**src/rtl/cam_tag_unit.sv**
```systemverilog
// Tag register and multiple-response resolver for the CAM array.
// Tags and status (some/first/count) update together on the op edge.
module cam_tag_unit #(
  parameter int WORDS = 100,
  parameter int IDX_W = $clog2(WORDS)
) (
  input  logic             CLK,
  input  logic             RST,
  input  logic [WORDS-1:0] match_lines,
  input  logic [2:0]       op,
  input  logic             op_valid,
  output logic [WORDS-1:0] tags,
  output logic             some,
  output logic [IDX_W-1:0] first_idx,
  output logic [IDX_W:0]   count,
  output logic             retired_valid,
  output logic [IDX_W-1:0] retired_idx
);

  typedef enum logic [2:0] {
    OP_NOP   = 3'd0,
    OP_LOAD  = 3'd1,
    OP_AND   = 3'd2,
    OP_OR    = 3'd3,
    OP_CLEAR = 3'd4,
    OP_SET   = 3'd5,
    OP_SEL   = 3'd6,
    OP_NEXT  = 3'd7
  } op_e;

  localparam int CW = IDX_W + 1;

  logic [WORDS-1:0] tags_q, tags_d;
  logic [WORDS-1:0] pre, low;
  logic             some_q, some_d;
  logic [IDX_W-1:0] first_q, first_d;
  logic [CW-1:0]    cnt_q, cnt_d;
  logic             rv_q, rv_d;
  logic [IDX_W-1:0] ridx_q, ridx_d;
  logic             acc;

  // pre[i] = any tag below i; low = lowest set tag only
  always_comb begin
    acc = 1'b0;
    pre = '0;
    for (int i = 0; i < WORDS; i++) begin
      pre[i] = acc;
      acc    = acc | tags_q[i];
    end
    low = tags_q & ~pre;
  end

  always_comb begin
    tags_d = tags_q;
    rv_d   = 1'b0;
    ridx_d = ridx_q;
    if (op_valid) begin
      case (op_e'(op))
        OP_NOP:   tags_d = tags_q;
        OP_LOAD:  tags_d = match_lines;
        OP_AND:   tags_d = tags_q & match_lines;
        OP_OR:    tags_d = tags_q | match_lines;
        OP_CLEAR: tags_d = '0;
        OP_SET:   tags_d = '1;
        OP_SEL:   tags_d = low;
        OP_NEXT: begin
          if (some_q) begin
            tags_d = tags_q & pre;
            rv_d   = 1'b1;
            ridx_d = first_q;
          end
        end
        default:  tags_d = tags_q;
      endcase
    end
  end

  always_comb begin
    some_d  = |tags_d;
    first_d = '0;
    cnt_d   = '0;
    for (int i = WORDS - 1; i >= 0; i--) begin
      if (tags_d[i]) first_d = IDX_W'(i);
    end
    for (int i = 0; i < WORDS; i++) begin
      cnt_d = cnt_d + CW'(tags_d[i]);
    end
  end

  always_ff @(posedge CLK) begin
    if (RST) begin
      tags_q  <= '0;
      some_q  <= 1'b0;
      first_q <= '0;
      cnt_q   <= '0;
      rv_q    <= 1'b0;
      ridx_q  <= '0;
    end else begin
      tags_q  <= tags_d;
      some_q  <= some_d;
      first_q <= first_d;
      cnt_q   <= cnt_d;
      rv_q    <= rv_d;
      ridx_q  <= ridx_d;
    end
  end

  assign tags          = tags_q;
  assign some          = some_q;
  assign first_idx     = first_q;
  assign count         = cnt_q;
  assign retired_valid = rv_q;
  assign retired_idx   = ridx_q;

endmodule
```
**config.mk**
```make
export PLATFORM = asap7
export DESIGN_NAME = cam_tag_unit
export DESIGN_NICKNAME = d
export VERILOG_FILES = /design/src/rtl/cam_tag_unit.sv
export SDC_FILE = /design/constraint.sdc
export NUM_CORES = 1
export LEC_CHECK = 0
export BUFFER_PORTS_ARGS = -buffer_cell BUFx2_ASAP7_75t_R
export CAP_MARGIN = 20
export CORE_MARGIN = 0.5
export CORE_UTILIZATION = 50
export CORNER = TC
export DETAILED_ROUTE_END_ITERATION = 6
export PLACE_DENSITY = 0.79
export SKIP_LAST_GASP = 1
export SLEW_MARGIN = 30
export SYNTH_ARGS = -nofsm -noshare
export SYNTH_HDL_FRONTEND = slang
export SYNTH_SLANG_ARGS = --single-unit
```
**constraint.sdc**
```tcl
# times in ps, capacitances in fF
create_clock -name CLK -period 1260 [get_ports CLK]
set_clock_uncertainty 15 [all_clocks]
set_input_delay 63 -clock CLK [delete_from_list [all_inputs] [get_ports CLK]]
set_output_delay 63 -clock CLK [all_outputs]
set_load 2 [all_outputs]
```
---- Yosys cells after proc, flatten, opt, wreduce, memory -nomap -nowiden ----
Index checks and enable logic that the tools add are counted.
word-level totals
  bits in registers ....................... 124
  input port bits ......................... 106
  output and inout bits ................... 124
  word-level logic and storage cells ...... 337
cells by class
  add/subtract/negate cells ............... 99
  equality and inequality tests ........... 7
  multiplexer cells ....................... 103
  bitwise gates (word level) .............. 105
  reduce and logical (&&, ||, !) cells .... 11
operator list
  cell                                                                   count
  100-bit case mux with 8 select lines                                   1
  8-bit by 1-bit adder with 8-bit output                                 92
  100-bit AND                                                            3
  7-bit 2-to-1 mux                                                       36
  100-bit 2-to-1 mux                                                     2
  6-bit 2-to-1 mux                                                       32
  100-bit NOT                                                            1
  100-bit bitwise OR                                                     1
  100-bit OR reduction                                                   1
  1-bit bitwise OR                                                       98
  5-bit 2-to-1 mux                                                       16
  65-bit OR reduction                                                    1
  33-bit OR reduction                                                    1
  4-bit 2-to-1 mux                                                       8
  17-bit OR reduction                                                    1
  3-bit equality test, second input constant                             4
  3-bit 2-to-1 mux                                                       4
  9-bit OR reduction                                                     1
  7-bit by 1-bit adder with 8-bit output                                 1
  6-bit by 1-bit adder with 7-bit output                                 1
  5-bit by 1-bit adder with 6-bit output                                 1
  3-bit by 2-bit equality test with 1-bit output, second input constant  2
  3-bit OR reduction                                                     2
  4-bit by 1-bit adder with 5-bit output                                 1
  other kinds (11)                                                       14

---- Depth between registers and ports, before layout ----
Gate-level depths: netlist of the first run.
  depth after elaboration ................. 201
  gate-level depth with buffers ........... 39
  gate-level depth less buffers ........... 36

---- Worst setup path before layout of the first run ----
Ideal clock, no wire load.
  kind .................................... input -> register
  start point ............................. input port op[0]
  end point ............................... register cnt_q[5] (netlist: count[5])
  library setup time ...................... 18.0 ps
  arrival ................................. 1355.2 ps
  setup slack ............................. -128.2 ps
  stages .................................. 35
  buffers on the path ..................... 5
  path through ............................ BUFx2 INVx1 AND3x1 BUFx2 BUFx2 BUFx2 AND3x1 AND2x2 NAND2x1 OA211x2 AO21x1 OA211x2 BUFx2 FAx1 INVx1 FAx1 INVx1 FAx1 FAx1 FAx1 INVx1 FAx1 FAx1 FAx1 FAx1 NOR2x1 FAx1 INVx1 FAx1 FAx1 INVx1 FAx1 INVx1 FAx1 AND2x2
on the way
  cells in the longest elaborated chain, start to end .. 102
  elaborated cells on any way between the ends .. 109
RTL lines
  what                                                   line  source
  from (decl)                                            10    input logic [2:0] op,
  3-bit equality test (tied with other cells)            58    case (op_e'(op))
  100-bit case mux with 8 select lines (*)               58
  100-bit 2-to-1 mux (*)                                 57    if (op_valid) begin
  1-bit by 1-bit adder with 2-bit output                 86    cnt_d = cnt_d + CW'(tags_d[i]);
  2-bit by 1-bit adder with 3-bit output                 86
  3-bit by 1-bit adder with 4-bit output                 86
  4-bit by 1-bit adder with 5-bit output                 86
  5-bit by 1-bit adder with 6-bit output                 86
  6-bit by 1-bit adder with 7-bit output                 86
  7-bit by 1-bit adder with 8-bit output                 86
  8-bit by 1-bit adder with 8-bit output (91 in series)  86
  8-bit by 1-bit adder with 8-bit output (*)             86
  via cnt_d[5]                                           37    logic [CW-1:0] cnt_q, cnt_d;
  to (signal assigned)                                   102   cnt_q <= cnt_d;
  to (decl)                                              37
The timed path passes the listed nets; every way through them passes the cells marked *.
A chain may end at the register's enable or synchronous reset.

---- Worst setup path after layout of the first run ----
  start point ............................. register tags_q[14] (netlist: tags[14])
  end point ............................... register cnt_q[5] (netlist: count[5])
on the way
  cells in the longest elaborated chain, start to end .. 90
  elaborated cells on any way between the ends .. 179
RTL lines
  what                                                                           line    source
  from (decl)                                                                    33      logic [WORDS-1:0] tags_q, tags_d;
  from (signal assigned)                                                         99      tags_q <= tags_d;
  100-bit AND or 1-bit bitwise OR (tied branches)                                68, 48
  100-bit 2-to-1 mux (tied with other cells)                                     67      if (some_q) begin
  100-bit case mux with 8 select lines (tied with other cells)                   58
  100-bit 2-to-1 mux (*)                                                         57
  8-bit by 1-bit adder with 8-bit output (tied with other cells) (84 in series)  86
  8-bit by 1-bit adder with 8-bit output or 100-bit 2-to-1 mux (tied branches)   86, 57
  8-bit by 1-bit adder with 8-bit output (*)                                     86
  via cnt_d[5]                                                                   37
Marked as above.

==> insert_results.sql, run 1 <==
INSERT INTO impl_metrics (metric_group, metric, value, unit) VALUES
('pwr', 'power-per-cell-area', '6880', 'nW/µm²'),
('cells_and_area', 'antenna_cells', '0', ''),
('cells_and_area', 'final_nets', '2423', ''),
('timing', 'setup_viol_count_final', '3', ''),
('pwr', 'pleak', '216', 'nW'),
('cells_and_area', 'layout_commonest_cell', 'INVx1_ASAP7_75t_R', ''),
('synth', 'async_flop_share', '0', '%'),
('synth', 'mapped_nets', '2174', ''),
('cells_and_area', 'num-fill-cells', '2057', ''),
('critical_path', 'critical_path.endpoint_type', 'flip-flop', ''),
('timing', 'fmax', '0.761', 'GHz'),
('global_route', 'global_route_wire_length_before_repair', '9490', 'µm'),
('clock_network', 'clock_latency', '88', 'ps'),
('critical_path', 'timing.critical_path.mode_cell', 'FAx1_ASAP7_75t_R', ''),
('clock_network', 'clk_path_buf_depth', '2', ''),
('routing', 'post_drt_wl_per_cell', '2.66', 'µm'),
('global_route', 'grt_pass1_vias', '17700', ''),
('placed_design', 'place.gp.congestion', '0.697', ''),
('global_route', 'global_route.usage.total', '16.5', '%'),
('cells_and_area', 'multiInputGateArea', '144', 'µm²'),
('timing', 'final_period_minus_worst_setup_slack', '1314', 'ps'),
('synth', 'synth.avg_cell_area', '0.104', 'µm²'),
('cells_and_area', 'layout-area-overhead-vs-synth', '16.0', '%'),
('timing', 'timing.final.hold_violations', '0', ''),
('routing', 'wl', '6360', 'µm'),
('routing', 'm3RoutedLength', '3040', 'µm'),
('die', 'design.core.area', '410', 'µm²'),
('routing', 'routed-via-count', '19900', ''),
('synth', 'flip_flop_and_latch_count_after_synthesis', '123', ''),
('critical_path', 'crit_path_max_fanout', '6', ''),
('global_route', 'gr-total-overflow', '0', ''),
('timing', 'period_share', '104', '%'),
('routing', 'drt_iter0_drc', '601', ''),
('routing', 'via_per_inst', '8.31', ''),
('clock_network', 'clock_sinks', '123', ''),
('clock_network', 'cts_root_buf', 'BUFx4_ASAP7_75t_R', ''),
('cells_and_area', 'layout_cell_share_with_drive_strength_beyond_1', '41.9', '%'),
('timing', 'fin_setup_tns', '-113', 'ps'),
('synth', 'syn-cell-area', '206', 'µm²'),
('synth', 'part_of_the_yosys_area_used_for_sequential_elements', '17.4', '%'),
('global_route', 'grt_start_max_net_pins', '53', ''),
('cells_and_area', 'sequential_standard_cell_area', '35.9', 'µm²'),
('clock_network', 'cts_made_buffers', '17', ''),
('flow_run', 'timing.max_cap.violations', '0', ''),
('critical_path', 'critPathKind', 'flip-flop to flip-flop', ''),
('cells_and_area', 'final_core_util', '58.4', '%'),
('critical_path', 'cp_data_arrival_time', '1371', 'ps'),
('routing', 'post_detailed_route_count_of_antenna_violating_nets', '0', ''),
('clock_network', 'clk_pin_slew', '16', 'ps'),
('synth', 'synth-main-ff-cell', 'DFFHQNx1_ASAP7_75t_R', ''),
('critical_path', 'cp.required', '1317', 'ps'),
('critical_path', 'worst_path_max_delay_cell', 'FAx1_ASAP7_75t_R', ''),
('placed_design', 'detailed_place_hpwl', '5050', 'µm'),
('cells_and_area', 'highest_count_cells_in_the_layout_ignoring_fill_and_taps', '362 x INVx1_ASAP7_75t_R, 227 x BUFx2_ASAP7_75t_R, 185 x AO21x1_ASAP7_75t_R', ''),
('status', 'violated_checks', 'negative setup slack', ''),
('placed_design', 'place.port_buffers', '228', ''),
('clock_network', 'cts_htree_levels', '4', ''),
('synth', 'yosysWarningCount', '1', ''),
('clock_network', 'cts_tree', 'done', ''),
('synth', 'synth_cells', '1978', ''),
('die', 'floorplan.io_pins', '230', ''),
('die', 'die_x', '21.3', 'µm'),
('routing', 'drc', '0', ''),
('die', 'floorplan.die_area', '455', 'µm²'),
('routing', 'wl_m2', '1850', 'µm'),
('timing', 'worst_slew_margin_rel', '44.4', '%'),
('critical_path', 'slowest_delay', '81', 'ps'),
('timing', 'timing_worst_slew_pin_value', '178', 'ps'),
('clock_network', 'cts_hold_buffers', '0', ''),
('routing', 'detailroute.wirelength.m4', '1160', 'µm'),
('timing', 'post_route_setup_slack', '-54.1', 'ps'),
('routing', 'first_pass_iters', '5', ''),
('timing', 'drv_slew', '0', ''),
('die', 'initial_core_utilization', '50.4', '%'),
('die', 'die_height', '21.3', 'µm'),
('pwr', 'vdd_drop_max', '11.8', 'mV'),
('critical_path', 'worstSetupStartpointType', 'flip-flop', ''),
('timing', 'rsz0062_at_grt', 'yes', ''),
('die', 'placement_rows', '75', ''),
('worst_hold_path', 'hold_class', 'input pin to flip-flop', ''),
('status', 'status', 'complete, but fails checks', ''),
('synth', 'synthDistinctLibCells', '44', '');
-- stage by stage --
step | hold WS [ps] | setup slack, ps | instances | instance area [µm²] | power (mW)
after floorplan | 64.1 | -28.8 | 1978 | 207 | 1.38
after global placement | 60.8 | -44.4 | 2313 | 227 | 1.49
after detailed placement | 60.6 | -70.4 | 2313 | 227 | 1.50
after CTS | 13.9 | -51.4 | 2381 | 238 | 1.65
after global routing | 13.2 | -100 | 2390 | 240 | 1.69
final | 14.7 | -54.1 | 2390 | 240 | 1.65
-- cells by family after synthesis --
family / count (synthesis) / synth area share [%]
fa+ha+maj: 91 / 8.96
compound gates: 631 / 32.8
flops: 123 / 17.4
other cells: 1 / 0.0212
buf+inv: 542 / 14.0
xor+xnor: 17 / 1.32
simple gates: 573 / 25.6
-- repair_timing --
action,4_1_cts,5_1_grt
gates resized for setup,35,9
setup endpoints to repair,3,4
setup buffers,35,7
pin swaps,52,34
gates cloned,1,0
-- registers in the layout, summed over array words and instances (netlist names) --
signal and count:
retired_valid 1, count 7, first_idx 7, some 1, tags 100, retired_idx 7
-- final timing paths --
| path | from | to | slack [ps] | cells after the start |
|---|---|---|---|---|
| min | match_lines[11] | tags[11] | 15 | 4 |
| max | tags[14] | count[5] | -54 | 32 |
| min reg2reg | retired_idx[5] | retired_idx[5] | 61 | 2 |
| max reg2reg | tags[14] | count[5] | -54 | 32 |
-- area by class of cell --
class,count,share of cell area [%]
inverters,373,6.88
flip-flops and latches,123,15.0
clock buffers,24,2.10
repair buffers,398,13.7
tie cells,1,0.0183
multi-input cells,1313,60.2
well taps,150,1.83
clock inverters,8,0.329
-- synthesized netlist by cell type (2+ instances only) --
library cell          count  area share (%)
AO221x1_ASAP7_75t_R       6            0.42
OR3x1_ASAP7_75t_R        27             1.1
BUFx3_ASAP7_75t_R         4            0.17
OAI21x1_ASAP7_75t_R      56             3.2
AOI211x1_ASAP7_75t_R      4            0.34
INVx2_ASAP7_75t_R         2           0.056
NAND3x1_ASAP7_75t_R       8            0.62
AOI22x1_ASAP7_75t_R       7            0.49
FAx1_ASAP7_75t_R         90             8.9
AOI21x1_ASAP7_75t_R      32             1.8
INVx1_ASAP7_75t_R       371             7.9
OR5x1_ASAP7_75t_R         6            0.34
AO32x1_ASAP7_75t_R       16            0.90
AND4x1_ASAP7_75t_R       46             2.3
AND3x1_ASAP7_75t_R       93             3.9
AND4x2_ASAP7_75t_R        4            0.23
BUFx2_ASAP7_75t_R       162             5.7
OA21x2_ASAP7_75t_R      149             7.4
XNOR2x2_ASAP7_75t_R      10            0.78
OA222x2_ASAP7_75t_R       3            0.25
AO22x1_ASAP7_75t_R        3            0.19
DFFHQNx1_ASAP7_75t_R    123              17
AO211x2_ASAP7_75t_R       2            0.23
OA22x2_ASAP7_75t_R       17             1.2
OR4x1_ASAP7_75t_R         8            0.40
AND5x1_ASAP7_75t_R       22             1.2
XOR2x2_ASAP7_75t_R        7            0.54
NAND2x1_ASAP7_75t_R     136             5.8
OR2x2_ASAP7_75t_R        28             1.2
AO21x1_ASAP7_75t_R      186             7.9
NOR2x1_ASAP7_75t_R      100             4.2
OA211x2_ASAP7_75t_R     147             8.3
AND2x2_ASAP7_75t_R       92             3.9
-- layer usage --
metal	up-vias	global-route usage [%]	share of wire, %
M2	10300	36.7	29
M7	-	0	0.047
M3	2269	33.5	48
M6	6	0.223	0.35
M4	342	5.48	18
M5	17	4.95	4.3
M1	6926	-	-
-- critical path: cells and delay by family, from the launching register on --
| family | cells | cell delay [ps] |
|---|---|---|
| flops | 1 | 63 |
| compound gates | 4 | 92 |
| buf+inv | 8 | 183 |
| fa+ha+maj | 14 | 755 |
| simple gates | 6 | 187 |
-- report_power, final --
part | internal, mW | switching (mW)
sequential | 0.157 | 0.00663
combinational | 0.585 | 0.758
clock | 0.0868 | 0.0552
total | 0.829 | 0.819
Note: power is estimated with default switching activity, not from simulation.
==> run 2, diff against run 1 <==
--- a/config.mk
+++ b/config.mk
@@ -6,12 +6,12 @@
 export NUM_CORES = 1
 export LEC_CHECK = 0
 export BUFFER_PORTS_ARGS = -buffer_cell BUFx2_ASAP7_75t_R
-export CAP_MARGIN = 20
 export CORE_MARGIN = 0.5
 export CORE_UTILIZATION = 50
 export CORNER = TC
 export DETAILED_ROUTE_END_ITERATION = 6
 export PLACE_DENSITY = 0.79
+export RECOVER_POWER = 100
 export SKIP_LAST_GASP = 1
 export SLEW_MARGIN = 30
 export SYNTH_ARGS = -nofsm -noshare
==> constraint.sdc (replaced) <==
# times in ps, capacitances in fF
create_clock -name CLK -period 1160 [get_ports CLK]
set_clock_uncertainty 15 [all_clocks]
set_input_delay 58 -clock CLK [delete_from_list [all_inputs] [get_ports CLK]]
set_output_delay 58 -clock CLK [all_outputs]
set_load 2 [all_outputs]
==> run 2 against run 1 <==
  * The flow still finishes with violations (negative setup slack)
  * Setup slack worse by 81 ps
  * Worst hold slack got worse by 4.3 ps
  * Die area is the same
  * Sequential share of layout area decreased by 0.84 points
  * Sequential cell count is the same
  * Maximum frequency up 1.4%
  * Final area up 5.9%
  * Critical path depth grew 1
  * Register-to-register slack lost 81 ps
  * Global-route usage up 0.83 points
  * Combinational power increased by 9%
==> insert_results.sql, run 2 (same netlist as run 1, synthesis figures left out) <==
INSERT INTO impl_metrics (metric_group, metric, value, unit) VALUES
('routing', 'm3RoutedLength', '3250', 'µm'),
('critical_path', 'crit_buf_inv', '9', ''),
('clock_network', 'clock_sinks', '123', ''),
('cells_and_area', 'num-fill-cells', '2115', ''),
('timing', 'final_period_minus_worst_setup_slack', '1295', 'ps'),
('worst_hold_path', 'timing.hold.worst_endpoint', 'tags[20]', ''),
('die', 'design.core.area', '410', 'µm²'),
('clock_network', 'cts_made_buffers', '17', ''),
('global_route', 'global_route.usage.total', '17.4', '%'),
('worst_hold_path', 'hold_class', 'input pin to flip-flop', ''),
('timing', 'fmax', '0.772', 'GHz'),
('worst_hold_path', 'min-delay-start', 'match_lines[20]', ''),
('routing', 'wl_m2', '1910', 'µm'),
('routing', 'post_drt_wl_per_cell', '2.59', 'µm'),
('critical_path', 'regToRegEndpoint', 'count[5]', ''),
('cells_and_area', 'largest_reg_flops', '100', ''),
('cells_and_area', 'final_nets', '2615', ''),
('timing', 'period_share', '112', '%'),
('critical_path', 'r2r.worst_path.cells', '33', ''),
('routing', 'detailroute.wirelength.m4', '1160', 'µm'),
('clock_network', 'cts_root_buf', 'BUFx4_ASAP7_75t_R', ''),
('critical_path', 'crit_path_max_fanout', '8', ''),
('pwr', 'power.share.sequential', '9.7', '%'),
('clock_network', 'cts_htree_levels', '4', ''),
('clock_network', 'cts_tree', 'done', ''),
('routing', 'via_per_inst', '7.97', ''),
('critical_path', 'cp.required', '1218', 'ps'),
('global_route', 'global_route_wire_length_before_repair', '9900', 'µm'),
('routing', 'post_detailed_route_count_of_antenna_violating_nets', '0', ''),
('timing', 'fin_setup_tns', '-432', 'ps'),
('pwr', 'pwr-share-clk', '8.4', '%'),
('pwr', 'vdd_drop_max', '9.42', 'mV'),
('clock_network', 'clock_latency', '88', 'ps'),
('global_route', 'grt_pass1_vias', '18700', ''),
('routing', 'wl', '6680', 'µm'),
('global_route', 'grt_start_max_net_pins', '46', ''),
('die', 'die_x', '21.3', 'µm'),
('pwr', 'pleak', '237', 'nW'),
('pwr', 'power.share.combinational', '81.8', '%'),
('critical_path', 'worstSetupStartpointType', 'flip-flop', ''),
('die', 'floorplan.die_area', '455', 'µm²'),
('die', 'die_height', '21.3', 'µm'),
('routing', 'drc', '0', ''),
('critical_path', 'critical_path.endpoint_type', 'flip-flop', ''),
('routing', 'first_pass_iters', '4', ''),
('cells_and_area', 'layout_cell_share_with_drive_strength_beyond_1', '45.2', '%'),
('critical_path', 'cpLargestDelayFamily', 'adder cells', ''),
('die', 'initial_core_utilization', '50.4', '%'),
('status', 'status', 'complete, but fails checks', ''),
('routing', 'drt_iter0_drc', '523', ''),
('timing', 'post_route_setup_slack', '-135', 'ps'),
('timing', 'worst_slew_margin_rel', '33.6', '%'),
('clock_network', 'clk_path_buf_depth', '2', ''),
('worst_hold_path', 'hold-path-cell-count', '4', ''),
('critical_path', 'timing.critical_path.mode_cell', 'FAx1_ASAP7_75t_R', ''),
('timing', 'timing.final.hold_violations', '0', ''),
('timing', 'rsz0062_at_grt', 'yes', ''),
('flow_run', 'timing.max_cap.violations', '0', ''),
('critical_path', 'timing.reg2reg.setup_slack', '-135', 'ps'),
('pwr', 'netSwitchingPower', '888', 'µW'),
('placed_design', 'place.gp.congestion', '0.700', ''),
('pwr', 'sw_frac_of_total', '49.7', '%'),
('timing', 'drv_slew', '0', ''),
('critical_path', 'worst_r2r_startpoint', 'tags[0]', ''),
('critical_path', 'cp_data_arrival_time', '1354', 'ps'),
('placed_design', 'placedInstanceArea', '247', 'µm²'),
('cells_and_area', 'layout-area-overhead-vs-synth', '22.9', '%'),
('cells_and_area', 'antenna_cells', '0', ''),
('status', 'violated_checks', 'negative setup slack', ''),
('pwr', 'internal_power', '897', 'µW'),
('clock_network', 'clk_pin_slew', '17', 'ps'),
('critical_path', 'slowest_delay', '71', 'ps'),
('placed_design', 'place.port_buffers', '228', ''),
('placed_design', 'detailed_place_hpwl', '5570', 'µm'),
('pwr', 'power-per-cell-area', '7040', 'nW/µm²'),
('routing', 'routed-via-count', '20600', ''),
('cells_and_area', 'highest_count_cells_in_the_layout_ignoring_fill_and_taps', '368 x INVx1_ASAP7_75t_R, 289 x BUFx2_ASAP7_75t_R, 280 x BUFx3_ASAP7_75t_R', ''),
('timing', 'timing_worst_slew_pin_value', '212', 'ps'),
('global_route', 'gr-total-overflow', '0', ''),
('critical_path', 'worst_path_max_delay_cell', 'FAx1_ASAP7_75t_R', ''),
('timing', 'setup_viol_count_final', '5', ''),
('cells_and_area', 'layout_commonest_cell', 'INVx1_ASAP7_75t_R', ''),
('cells_and_area', 'layout.cell_area.non_filler', '254', 'µm²'),
('critical_path', 'critPathKind', 'flip-flop to flip-flop', ''),
('die', 'placement_rows', '75', ''),
('die', 'floorplan.io_pins', '230', '');
run 2: per-stage QoR:
step | std cells | utilization [%] | total power [mW] | hold slack (ps) | setup WS, ps
2_1_floorplan | 1978 | - | 1.47 | 64.1 | -129
3_5_place_dp | 2537 | 60.3 | 1.63 | 60.8 | -134
3_3_place_gp | 2537 | 60.3 | 1.62 | 60.5 | -113
5_1_grt | 2582 | 61.9 | 1.82 | 7.03 | -186
4_1_cts | 2577 | 61.9 | 1.79 | 8.14 | -127
6_report | 2582 | 61.9 | 1.79 | 10.5 | -135
run 2: worst max-delay path by stage:
stage	from	endpoint	slack (ps)	cells past startpoint
2_1_floorplan	tags[0]	count[5]	-129	33
3_3_place_gp	tags[0]	count[5]	-113	32
3_5_place_dp	tags[0]	count[5]	-134	32
4_1_cts	tags[3]	count[5]	-127	32
5_1_grt	tags[0]	count[5]	-186	32
6_report	tags[0]	count[5]	-135	33
run 2: routing by layer:
layer  GRT usage, %  part of all wire [%]  vias up
M3             36.0                    49     2147
M4             5.53                    17      345
M6                0                  0.13        0
M1                -                     -     7308
M7                0                     0        -
M5             5.91                   5.3        8
M2             37.3                    29    10800
run 2: cell type report:
type                       count  area (µm²)  area share, %
tap                          150        4.37           1.72
inverter                     373        16.4           6.46
multi-input combinational   1312         142           56.1
clock buffer                  20        4.45           1.75
sequential                   123        35.9           14.1
tie                            1      0.0437         0.0172
clock inverter                12        1.41          0.558
timing repair buffer         591        48.8           19.2
run 2: repair_timing:
item | 4_1_cts | 5_1_grt
endpoints found under the hold margin | 0 | 0
pin swaps | 25 | 10
setup buffers | 8 | 5
endpoints found under the setup margin | 5 | 7
resized for setup | 3 | 2
hold buffers | 0 | 0
run 2: power by group through the flow:
stage / registers (mW) / clock network [mW] / logic (mW)
after floorplan: 0.183 / 0 / 1.29
after global placement: 0.177 / 0 / 1.44
after detailed placement: 0.178 / 0 / 1.45
after CTS: 0.173 / 0.150 / 1.46
after global routing: 0.171 / 0.154 / 1.49
final: 0.174 / 0.151 / 1.46
run 2: worst reg2reg max path: cells and delay by family, from the launching register on:
kind            cells  stage delay [ps]
simple gates        8              278
buf+inv             9              205
flops               1               55
fa+ha+maj          14              661
compound gates      2               67
==> run 3, diff against run 2 <==
--- a/config.mk
+++ b/config.mk
@@ -7,10 +7,10 @@
 export LEC_CHECK = 0
 export BUFFER_PORTS_ARGS = -buffer_cell BUFx2_ASAP7_75t_R
 export CORE_MARGIN = 0.5
-export CORE_UTILIZATION = 50
+export CORE_UTILIZATION = 54
 export CORNER = TC
 export DETAILED_ROUTE_END_ITERATION = 6
-export PLACE_DENSITY = 0.79
+export PLACE_DENSITY = 0.84
 export RECOVER_POWER = 100
 export SKIP_LAST_GASP = 1
 export SLEW_MARGIN = 30
==> run 3 against run 2 <==
  * The run still ends with negative setup slack unresolved
  * Register-to-register slack better by 21 ps
  * Worst hold slack better by 3.8 ps
  * Sequential cell count stayed put
  * Power hardly changed
  * Final area is 0.13% lower
  * Core utilization is 5.0 points higher
  * Critical endpoint unchanged
==> insert_results.sql, run 3 (same netlist as run 1, synthesis figures left out) <==
INSERT INTO impl_metrics (metric_group, metric, value, unit) VALUES
('worst_hold_path', 'hold_class', 'input pin to flip-flop', ''),
('timing', 'worst_slew_margin_rel', '20.4', '%'),
('timing', 'rsz0062_at_grt', 'yes', ''),
('placed_design', 'place.gp.congestion', '0.693', ''),
('routing', 'wl', '6620', 'µm'),
('critical_path', 'crit_path_max_fanout', '4', ''),
('critical_path', 'critical_path.endpoint_type', 'flip-flop', ''),
('status', 'status', 'complete, but fails checks', ''),
('routing', 'm3RoutedLength', '3140', 'µm'),
('flow_run', 'timing.max_cap.violations', '0', ''),
('cells_and_area', 'largest_reg_flops', '100', ''),
('placed_design', 'place.detailed.instances', '2505', ''),
('die', 'die_x', '20.6', 'µm'),
('cells_and_area', 'layout.cell_area.non_filler', '253', 'µm²'),
('pwr', 'power-per-cell-area', '7050', 'nW/µm²'),
('critical_path', 'timing.reg2reg.setup_slack', '-114', 'ps'),
('routing', 'drt_iter0_drc', '535', ''),
('placed_design', 'place.port_buffers', '228', ''),
('timing', 'fmax', '0.785', 'GHz'),
('clock_network', 'cts_made_buffers', '17', ''),
('clock_network', 'clock_sinks', '123', ''),
('critical_path', 'worst_path_max_delay_cell', 'FAx1_ASAP7_75t_R', ''),
('critical_path', 'regToRegEndpoint', 'count[5]', ''),
('clock_network', 'cts_htree_levels', '4', ''),
('cells_and_area', 'layout_commonest_cell', 'INVx1_ASAP7_75t_R', ''),
('critical_path', 'timing.critical_path.mode_cell', 'FAx1_ASAP7_75t_R', ''),
('routing', 'via_per_inst', '8.17', ''),
('routing', 'routed-via-count', '20800', ''),
('routing', 'post_detailed_route_count_of_antenna_violating_nets', '0', ''),
('pwr', 'sw_frac_of_total', '48.8', '%'),
('cells_and_area', 'highest_count_cells_in_the_layout_ignoring_fill_and_taps', '367 x INVx1_ASAP7_75t_R, 297 x BUFx3_ASAP7_75t_R, 244 x BUFx2_ASAP7_75t_R', ''),
('worst_hold_path', 'min-delay-start', 'match_lines[8]', ''),
('status', 'violated_checks', 'negative setup slack', ''),
('pwr', 'pleak', '240', 'nW'),
('critical_path', 'cp_data_arrival_time', '1329', 'ps'),
('worst_hold_path', 'timing.hold.worst_endpoint', 'tags[8]', ''),
('cells_and_area', 'num-fill-cells', '1745', ''),
('critical_path', 'worstSetupStartpointType', 'flip-flop', ''),
('routing', 'post_drt_wl_per_cell', '2.60', 'µm'),
('routing', 'first_pass_iters', '6', ''),
('die', 'floorplan.die_area', '422', 'µm²'),
('die', 'floorplan.io_pins', '230', ''),
('placed_design', 'detailed_place_hpwl', '5340', 'µm'),
('pwr', 'internal_power', '914', 'µW'),
('die', 'initial_core_utilization', '54.5', '%'),
('pwr', 'power.share.sequential', '9.8', '%'),
('critical_path', 'worst_r2r_startpoint', 'tags[0]', ''),
('clock_network', 'clk_pin_slew', '15', 'ps'),
('critical_path', 'r2r.worst_path.cells', '33', ''),
('routing', 'drc', '0', ''),
('cells_and_area', 'antenna_cells', '0', ''),
('timing', 'timing.final.hold_violations', '0', ''),
('die', 'die_height', '20.6', 'µm'),
('pwr', 'vdd_drop_max', '12.0', 'mV'),
('timing', 'timing_worst_slew_pin_value', '255', 'ps'),
('clock_network', 'cts_root_buf', 'BUFx4_ASAP7_75t_R', ''),
('routing', 'wl_m2', '1760', 'µm'),
('timing', 'final_period_minus_worst_setup_slack', '1274', 'ps'),
('clock_network', 'cts_tree', 'done', ''),
('timing', 'drv_slew', '0', ''),
('global_route', 'gr-total-overflow', '0', ''),
('clock_network', 'clock_latency', '87', 'ps'),
('critical_path', 'critPathKind', 'flip-flop to flip-flop', ''),
('pwr', 'pwr-share-clk', '8.6', '%'),
('cells_and_area', 'layout.cells.non_filler', '2551', ''),
('pwr', 'netSwitchingPower', '872', 'µW'),
('worst_hold_path', 'hold-path-cell-count', '4', ''),
('placed_design', 'pre_cts_slack', '-125', 'ps'),
('cells_and_area', 'final_nets', '2592', ''),
('critical_path', 'cp.required', '1215', 'ps'),
('timing', 'period_share', '110', '%'),
('die', 'design.core.area', '379', 'µm²'),
('timing', 'setup_viol_count_final', '5', ''),
('cells_and_area', 'layout_cell_share_with_drive_strength_beyond_1', '45.0', '%'),
('die', 'placement_rows', '72', ''),
('global_route', 'grt_pass1_vias', '18800', ''),
('timing', 'post_route_setup_slack', '-114', 'ps'),
('routing', 'detailroute.wirelength.m4', '1300', 'µm'),
('global_route', 'global_route_wire_length_before_repair', '9880', 'µm'),
('pwr', 'power.share.combinational', '81.6', '%'),
('clock_network', 'clk_path_buf_depth', '2', ''),
('global_route', 'grt_start_max_net_pins', '45', ''),
('global_route', 'global_route.usage.total', '18.4', '%'),
('placed_design', 'placedInstanceArea', '245', 'µm²'),
('critical_path', 'slowest_delay', '78', 'ps'),
('cells_and_area', 'layout-area-overhead-vs-synth', '22.7', '%');
[run 3: power groups by stage]
| stage | logic (mW) | registers, mW | clock network [mW] |
|---|---|---|---|
| 2_1_floorplan | 1.29 | 0.183 | 0 |
| 3_3_place_gp | 1.43 | 0.176 | 0 |
| 3_5_place_dp | 1.45 | 0.177 | 0 |
| 4_1_cts | 1.46 | 0.173 | 0.153 |
| 5_1_grt | 1.50 | 0.172 | 0.158 |
| 6_report | 1.46 | 0.174 | 0.154 |
[run 3: routing by layer]
| metal | global-route usage, % | vias up | part of all wire (%) |
|---|---|---|---|
| M1 | - | 7260 | - |
| M2 | 39.7 | 10700 | 27 |
| M3 | 37.5 | 2489 | 47 |
| M4 | 5.96 | 392 | 20 |
| M5 | 6.69 | 12 | 6.1 |
| M6 | 0.0150 | 2 | 0.20 |
| M7 | 0.132 | - | 0.075 |
[run 3: worst max-delay path: cells and delay by family (launching register included)]
kind | cells | cell delay, ps
AND/OR/NAND/NOR | 8 | 244
adder cells (fa/ha/maj) | 14 | 709
AO/OA/AOI/OAI | 2 | 48
buffers and inverters | 9 | 184
flip-flops | 1 | 54
[run 3: worst max-delay path by stage]
stage	from	depth (start not counted)	endpoint
after floorplan	tags[0]	33	count[5]
after global placement	tags[14]	33	count[5]
after detailed placement	tags[2]	33	count[5]
after CTS	tags[22]	34	count[5]
after global routing	tags[0]	33	count[5]
final	tags[0]	33	count[5]
[run 3: metrics by stage]
step | total power, mW | TNS (ps) | utilization, % | hold slack [ps]
2_1_floorplan | 1.47 | -413 | - | 64.1
3_3_place_gp | 1.61 | -280 | 64.7 | 60.3
3_5_place_dp | 1.62 | -382 | 64.7 | 60.5
4_1_cts | 1.79 | -353 | 66.4 | 11.3
5_1_grt | 1.83 | -532 | 66.9 | 10.4
6_report | 1.79 | -336 | 66.9 | 14.3
[run 3: cell type report]
class | count | area, µm² | share of cell area, %
sequential | 123 | 35.9 | 14.2
clock buffer | 28 | 5.61 | 2.22
timing repair buffer | 568 | 48.1 | 19.0
inverter | 373 | 16.4 | 6.47
tap | 144 | 4.20 | 1.66
tie | 1 | 0.0437 | 0.0173
clock inverter | 2 | 0.146 | 0.0575
multi-input combinational | 1312 | 143 | 56.4
[run 3: what timing repair did]
item | in CTS | in global routing
gates resized for setup | 7 | 14
endpoints found under the hold margin | 0 | 0
endpoints found under the setup margin | 5 | 6
hold buffers | 0 | 0
pin swaps | 30 | 36
setup buffers | 6 | 10
